--- src/rtl/pdp11_trace_buffer.sv ---
// -----------------------------------------------------------------------------
// pdp11_trace_buffer
//
// Instruction/result trace capture for the PDP-11 core. Each decode event
// (PC + instruction word) is paired with the next execute event (ALU result)
// and stored as one entry in a circular buffer. Capture can free-run with
// wrap, stop when the buffer fills, or stop a fixed number of entries after
// an opcode trigger. Once capture has stopped the buffer is read out
// oldest-first.
//
// Ports:
//   clock, reset               sole clock (rising edge), synchronous active-high reset
//   arm, stop                  start capture (IDLE/DONE), force DONE (CAPTURE/POST)
//   mode, trig_en              0 = wrap / 1 = stop when full; trigger enable (sampled on arm)
//   trig_mask, trig_value      opcode trigger: (instr & mask) == value
//   fetch_valid/pc/instr       decode event
//   result_valid, alu_result   execute event
//   rd_en                      readout request (DONE only)
//   rd_valid, rd_pc, rd_instr,
//   rd_result, rd_has_result   readout data, one cycle after an accepted rd_en
//   state_o                    0 IDLE, 1 CAPTURE, 2 POST, 3 DONE
//   count                      valid entries, saturating at DEPTH
//   overflow                   oldest entry has been overwritten
//   orphan_cnt                 results seen with no pending fetch (saturating)
// -----------------------------------------------------------------------------
module pdp11_trace_buffer #(
    parameter int DATA_W    = 16,
    parameter int DEPTH     = 64,
    parameter int POST_TRIG = 16
) (
    input  logic                     clock,
    input  logic                     reset,
    input  logic                     arm,
    input  logic                     stop,
    input  logic                     mode,
    input  logic                     trig_en,
    input  logic [DATA_W-1:0]        trig_mask,
    input  logic [DATA_W-1:0]        trig_value,
    input  logic                     fetch_valid,
    input  logic [DATA_W-1:0]        fetch_pc,
    input  logic [DATA_W-1:0]        fetch_instr,
    input  logic                     result_valid,
    input  logic [DATA_W-1:0]        alu_result,
    input  logic                     rd_en,
    output logic                     rd_valid,
    output logic [DATA_W-1:0]        rd_pc,
    output logic [DATA_W-1:0]        rd_instr,
    output logic [DATA_W-1:0]        rd_result,
    output logic                     rd_has_result,
    output logic [1:0]               state_o,
    output logic [$clog2(DEPTH):0]   count,
    output logic                     overflow,
    output logic [7:0]               orphan_cnt
);

    localparam int AW = $clog2(DEPTH);
    localparam int CW = AW + 1;
    localparam int EW = 3 * DATA_W + 1;

    localparam logic [CW-1:0] FULL      = CW'(DEPTH);
    localparam logic [CW-1:0] POST_LOAD = CW'(POST_TRIG);

    typedef enum logic [1:0] {
        S_IDLE    = 2'd0,
        S_CAPTURE = 2'd1,
        S_POST    = 2'd2,
        S_DONE    = 2'd3
    } state_t;

    state_t              state_q, state_d;
    logic [AW-1:0]       wr_ptr_q, wr_ptr_d;
    logic [CW-1:0]       count_q, count_d;
    logic [CW-1:0]       post_rem_q, post_rem_d;
    logic [CW-1:0]       rd_index_q, rd_index_d;
    logic                overflow_q, overflow_d;
    logic [7:0]          orphan_q, orphan_d;
    logic                pending_q, pending_d;
    logic [DATA_W-1:0]   stage_pc_q, stage_pc_d;
    logic [DATA_W-1:0]   stage_instr_q, stage_instr_d;
    logic                mode_q, mode_d;
    logic                trig_en_q, trig_en_d;
    logic                rd_valid_q, rd_valid_d;
    logic [EW-1:0]       rd_entry_q;

    // Entry layout: {pc, instr, result, has_result}
    logic [EW-1:0]       mem [DEPTH];

    logic                wr_en;
    logic [EW-1:0]       wr_entry;
    logic                rd_accept;
    logic [AW-1:0]       rd_addr;
    logic                capturing;
    logic                trig_hit;
    logic                done_full;
    logic                done_post;

    assign capturing = (state_q == S_CAPTURE) || (state_q == S_POST);

    // Once the buffer has wrapped, the slot about to be overwritten is the oldest.
    assign rd_addr = (overflow_q ? wr_ptr_q : '0) + rd_index_q[AW-1:0];

    always_comb begin
        state_d       = state_q;
        wr_ptr_d      = wr_ptr_q;
        count_d       = count_q;
        post_rem_d    = post_rem_q;
        rd_index_d    = rd_index_q;
        overflow_d    = overflow_q;
        orphan_d      = orphan_q;
        pending_d     = pending_q;
        stage_pc_d    = stage_pc_q;
        stage_instr_d = stage_instr_q;
        mode_d        = mode_q;
        trig_en_d     = trig_en_q;
        rd_valid_d    = 1'b0;
        wr_en         = 1'b0;
        wr_entry      = '0;
        rd_accept     = 1'b0;
        trig_hit      = 1'b0;
        done_full     = 1'b0;
        done_post     = 1'b0;

        if (stop && capturing) begin
            // Any staged fetch is dropped; inputs in this cycle are ignored.
            state_d   = S_DONE;
            pending_d = 1'b0;
        end else if (arm && !capturing) begin
            state_d    = S_CAPTURE;
            wr_ptr_d   = '0;
            count_d    = '0;
            overflow_d = 1'b0;
            orphan_d   = '0;
            pending_d  = 1'b0;
            rd_index_d = '0;
            mode_d     = mode;
            trig_en_d  = trig_en;
        end else if (capturing) begin
            // Pairing of decode and execute events through the staging register.
            if (result_valid && pending_q) begin
                wr_en     = 1'b1;
                wr_entry  = {stage_pc_q, stage_instr_q, alu_result, 1'b1};
                pending_d = fetch_valid;
            end else if (result_valid) begin
                if (orphan_q != 8'hFF) begin
                    orphan_d = orphan_q + 8'd1;
                end
                pending_d = fetch_valid;
            end else if (fetch_valid && pending_q) begin
                // A second fetch before any result: flush the staged one unpaired.
                wr_en    = 1'b1;
                wr_entry = {stage_pc_q, stage_instr_q, {DATA_W{1'b0}}, 1'b0};
            end else if (fetch_valid) begin
                pending_d = 1'b1;
            end

            if (fetch_valid) begin
                stage_pc_d    = fetch_pc;
                stage_instr_d = fetch_instr;
            end

            if (wr_en) begin
                wr_ptr_d = wr_ptr_q + AW'(1);
                if (count_q == FULL) begin
                    overflow_d = 1'b1;
                end else begin
                    count_d = count_q + CW'(1);
                end
                if (mode_q && (count_q == FULL - CW'(1))) begin
                    done_full = 1'b1;
                end
                if (state_q == S_POST) begin
                    post_rem_d = post_rem_q - CW'(1);
                    if (post_rem_q == CW'(1)) begin
                        done_post = 1'b1;
                    end
                end
            end

            trig_hit = (state_q == S_CAPTURE) && trig_en_q && fetch_valid &&
                       ((fetch_instr & trig_mask) == trig_value);

            if (done_full || done_post) begin
                state_d = S_DONE;
            end else if (trig_hit) begin
                state_d    = S_POST;
                post_rem_d = POST_LOAD;
            end
        end else if ((state_q == S_DONE) && rd_en && (rd_index_q < count_q)) begin
            rd_accept  = 1'b1;
            rd_valid_d = 1'b1;
            rd_index_d = rd_index_q + CW'(1);
        end
    end

    always_ff @(posedge clock) begin
        if (reset) begin
            state_q       <= S_IDLE;
            wr_ptr_q      <= '0;
            count_q       <= '0;
            post_rem_q    <= '0;
            rd_index_q    <= '0;
            overflow_q    <= 1'b0;
            orphan_q      <= '0;
            pending_q     <= 1'b0;
            stage_pc_q    <= '0;
            stage_instr_q <= '0;
            mode_q        <= 1'b0;
            trig_en_q     <= 1'b0;
            rd_valid_q    <= 1'b0;
            rd_entry_q    <= '0;
        end else begin
            state_q       <= state_d;
            wr_ptr_q      <= wr_ptr_d;
            count_q       <= count_d;
            post_rem_q    <= post_rem_d;
            rd_index_q    <= rd_index_d;
            overflow_q    <= overflow_d;
            orphan_q      <= orphan_d;
            pending_q     <= pending_d;
            stage_pc_q    <= stage_pc_d;
            stage_instr_q <= stage_instr_d;
            mode_q        <= mode_d;
            trig_en_q     <= trig_en_d;
            rd_valid_q    <= rd_valid_d;
            if (rd_accept) begin
                rd_entry_q <= mem[rd_addr];
            end
        end
    end

    // Trace storage; no reset so it maps onto block RAM.
    always_ff @(posedge clock) begin
        if (wr_en) begin
            mem[wr_ptr_q] <= wr_entry;
        end
    end

    assign rd_valid      = rd_valid_q;
    assign rd_pc         = rd_entry_q[EW-1 -: DATA_W];
    assign rd_instr      = rd_entry_q[2*DATA_W -: DATA_W];
    assign rd_result     = rd_entry_q[DATA_W -: DATA_W];
    assign rd_has_result = rd_entry_q[0];
    assign state_o       = state_q;
    assign count         = count_q;
    assign overflow      = overflow_q;
    assign orphan_cnt    = orphan_q;

endmodule

--- config.mk ---
export PLATFORM = ihp-sg13g2
export DESIGN_NAME = pdp11_trace_buffer
export DESIGN_NICKNAME = d
export VERILOG_FILES = /design/src/rtl/pdp11_trace_buffer.sv
export SDC_FILE = /design/constraint.sdc
export NUM_CORES = 2
export LEC_CHECK = 0
export BUFFER_PORTS_ARGS = -buffer_cell sg13g2_buf_4
export CAP_MARGIN = 10
export CORE_MARGIN = 20
export CORE_UTILIZATION = 55
export CTS_CLUSTER_DIAMETER = 50
export DETAILED_ROUTE_END_ITERATION = 16
export GPL_TIMING_DRIVEN = 0
export PLACE_DENSITY = 0.77
export SETUP_SLACK_MARGIN = 0.1
export SKIP_CTS_REPAIR_TIMING = 1
export SYNTH_ARGS = -nofsm -noshare
export SYNTH_HDL_FRONTEND = slang
export SYNTH_SLANG_ARGS = --single-unit
--- constraint.sdc ---
create_clock -name clock -period 2.3 [get_ports clock]
set_input_delay 0.23 -clock clock [delete_from_list [all_inputs] [get_ports clock]]
set_output_delay 0.23 -clock clock [all_outputs]
set_load 0.005 [all_outputs]
==> results.toml <==
[worst_setup_path]
required_ns = 2.65
worstSetupStartpointType = "flip-flop"
ff2ff_setup_slack_ns = -0.15
cp-startpoint = "state_o[1]"
worst_setup_path_end_kind = "flip-flop"
worstSetupPathType = "flip-flop to flip-flop"
r2r-start = "state_o[1]"
worstPathArrival_ns = 2.80
r2r-end = "mem[62][48]"
cp_max_fo = 8
r2r_cells = 13

[sta]
rsz0062_at_grt = "true"
slew_violations = 0
fin_ws_ns = -0.1457
maxSlewHeadroom = 0.6744
finalHoldViolCount = 0
fin_skew_ns = 0.01872
setup_violations = 358
drv_fanout = 1
fin_crit_sh = 1.063
fin_crit_ns = 2.446
worstMarginPinSlew_ns = 0.8165
max_freq_mhz = 408.9

[logic_synthesis]
avgSynthCellArea_sq_um = 21.34
synth.largest_area_cell = "dfrbpq_1"
ys_top_cells_by_count = "3355 x nand2_1, 3259 x dfrbpq_1, 3241 x o21ai_1"
synth-seq-cells = 3259
yosys_warnings = 1
synth_top_area_share = 0.5870
ys_types = 35
yosys-top-cells-area = "dfrbpq_1 59%, mux4_1 14%, o21ai_1 11%, nand2_1 9.0%, buf_4 3.3%"
syn_inst = 12750
netlist_area_sq_um = 272000
ys_seq_area_frac = 0.5870
synth_ff_type = "dfrbpq_1"
yosysMostFrequentCell = "nand2_1"

[global_route]
antenna_found_initial = 7
globalRouteOverflowTotal = 0
grt_pass1_wl_microns = 1040000
grt_max_degree = 17
grtUsageTotal = 0.1675
grt_pass1_vias = 115700

[layout]
register_area_sq_um = 159700
multiInputGateArea_sq_um = 96350
drive_above_1_share = 0.1426
final_net_count = 18180
final_util = 0.7015
syn2layout_area_growth_pct = 26.76
final_area_sq_um = 344700
fill_cells = 19850

[floorplan]
n_tap_cell = 0
die_x_microns = 743.2
initial_core_util = 0.5535
die-area_sq_um = 552400
core_area_sq_um = 491400
fp-row-count = 185
die_h_microns = 743.2
ios = 157

[run]
cap_viol_max_count = 0

[placement]
place_area_sq_um = 306800
hpwl_microns = 597200
place_ws_ns = -1.675
place.gp.congestion = 0.5252
port_buffers = 151

[detailed_routing]
vias = 120000
drt-total-wl_microns = 759100
drt_pass1_iterations = 5
metal3_length_microns = 337700
drc = 0
ant_nets = 0
avgViaCountPerCell = 6.548
drt_iter0_markers = 10540
metal4WireLength_microns = 67660
routedWlPerCell_microns = 41.40
wl_metal2_microns = 350200

[clock_network]
clock_latency_ns = 0.50
clockBufferDepth = 4
cts_root_buf = "buf_16"
htreeDepth = 7
cts_made_buffers = 607
path_clk_slew_ns = 0.02
clock_sinks = 3259
cts_tree = "done"

[power]
vdd_drop_max_uv = 29810
p_per_area_nw_per_um2 = 409.5
cellLeakagePower_nw = 12000

[worst_hold_path]
worstHoldPathCells = 2
hold_start = "mem[59][18]"
holdPathEnd = "mem[59][18]"
min-delay-path-class = "flip-flop to flip-flop"

[run_status]
status = "complete, but fails checks"
violations = "fanout limit, setup timing"
## metrics by stage
stage / hold WS, ns / setup TNS [ns] / std cells / total power [mW]
floorplan: 0.2622 / 0 / 16000 / 78.11
global placement: 0.2696 / -28.07 / 16150 / 78.29
detailed placement: 0.2753 / -1804.31 / 17390 / 78.33
CTS: -0.3059 / -1776.21 / 18240 / 140.3
global route: 0.08547 / -158.22 / 18330 / 142.8
finish: 0.2794 / -13.49 / 18340 / 141.2
## cells in the final DEF, fill, tap and decap left out, types with 7 or more instances in the layout
| master | Yosys | layout |
|---|---|---|
| mux2_1 | 49 | 25 |
| buf_16 | 9 | 689 |
| xnor2_1 | 25 | 25 |
| nor2_2 | 10 | 46 |
| nand4_1 | 10 | 10 |
| mux4_1 | 980 | 980 |
| inv_1 | 58 | 140 |
| buf_1 | 397 | 1108 |
| inv_4 | 0 | 10 |
| o21ai_1 | 3241 | 3241 |
| nor3_2 | 12 | 23 |
| nand2_1 | 3355 | 3321 |
| nor2b_1 | 10 | 10 |
| nand2_2 | 1 | 35 |
| xor2_1 | 32 | 32 |
| mux2_2 | 0 | 24 |
| inv_2 | 0 | 58 |
| and2_1 | 17 | 17 |
| nand2b_1 | 15 | 14 |
| nor2_1 | 135 | 99 |
| tiehi | 1 | 3259 |
| nand3_1 | 12 | 12 |
| buf_8 | 31 | 187 |
| buf_2 | 347 | 580 |
| a21oi_1 | 48 | 48 |
| and3_1 | 7 | 7 |
| dfrbpq_1 | 3259 | 3257 |
| buf_4 | 613 | 956 |
| dlygate4sd3_1 | 0 | 58 |
| nor3_1 | 50 | 39 |
## area by class of cell
class	instances	share of cell area
antenna	1	0.00001579
buffer	1397	0.04966
clock buffer	700	0.08970
clock inverter	150	0.002831
inverter	58	0.0009158
multi-input combinational	8030	0.2795
sequential	3259	0.4631
tie	3259	0.06861
timing repair buffer	1481	0.04567
## state kept, by name (all words and copies together), names as in the netlist
name / cells
stage_pc_q: 16
post_rem_q: 7
orphan_cnt: 8
state_o: 2
mem: 3136
rd_entry_q: 49
pending_q: 1
trig_en_q: 1
mode_q: 1
overflow: 1
rd_index_q: 7
stage_instr_q: 16
rd_valid: 1
count: 7
wr_ptr_q: 6
## layer usage
layer | vias up | track usage | share of wire
Metal5 | - | 0.002468 | 0.0047
Metal4 | 186 | 0.02327 | 0.089
Metal3 | 6008 | 0.2725 | 0.44
Metal2 | 58030 | 0.3832 | 0.46
Metal1 | 55830 | - | -
## worst max-delay path by stage
stage | to | slack (ns) | depth (start not counted)
after floorplan | rd_entry_q[33] | 0.48 | 13
after global placement | rd_entry_q[43] | -0.41 | 11
after detailed placement | rd_entry_q[24] | -1.68 | 16
after CTS | rd_entry_q[24] | -1.72 | 16
after global routing | mem[33][43] | -0.25 | 12
final | mem[62][48] | -0.15 | 13
## report_power, final
group	switching (mW)	internal [mW]	total [mW]
Clock	19.9	43.3	63.2
Combinational	0.903	0.200	1.10
Sequential	0.0182	76.8	76.9
## worst max-delay path, stage by stage (launching register included)
cell and delay (ns):
dfrbpq_1 0.19, buf_4 0.13, xnor2_1 0.14, nor2_1 0.10
buf_4 0.14, nand2b_2 0.13, buf_8 0.13, nor4_1 0.18
buf_4 0.24, nand2_1 0.15, buf_2 0.24, buf_4 0.14
buf_1 0.22, o21ai_1 0.16
## logic make-up after synthesis
| family | count (synthesis) | share of synthesized area |
|---|---|---|
| and+or+nand+nor | 3650 | 0.09920 |
| AOI/OAI and AO/OA | 3294 | 0.1099 |
| DFF | 3259 | 0.5870 |
| buffers and inverters | 1455 | 0.06023 |
| muxes | 1029 | 0.1406 |
| xor gates and xnor gates | 57 | 0.003042 |
| other | 1 | 0.00002668 |
(Power assumes the default switching activity.)
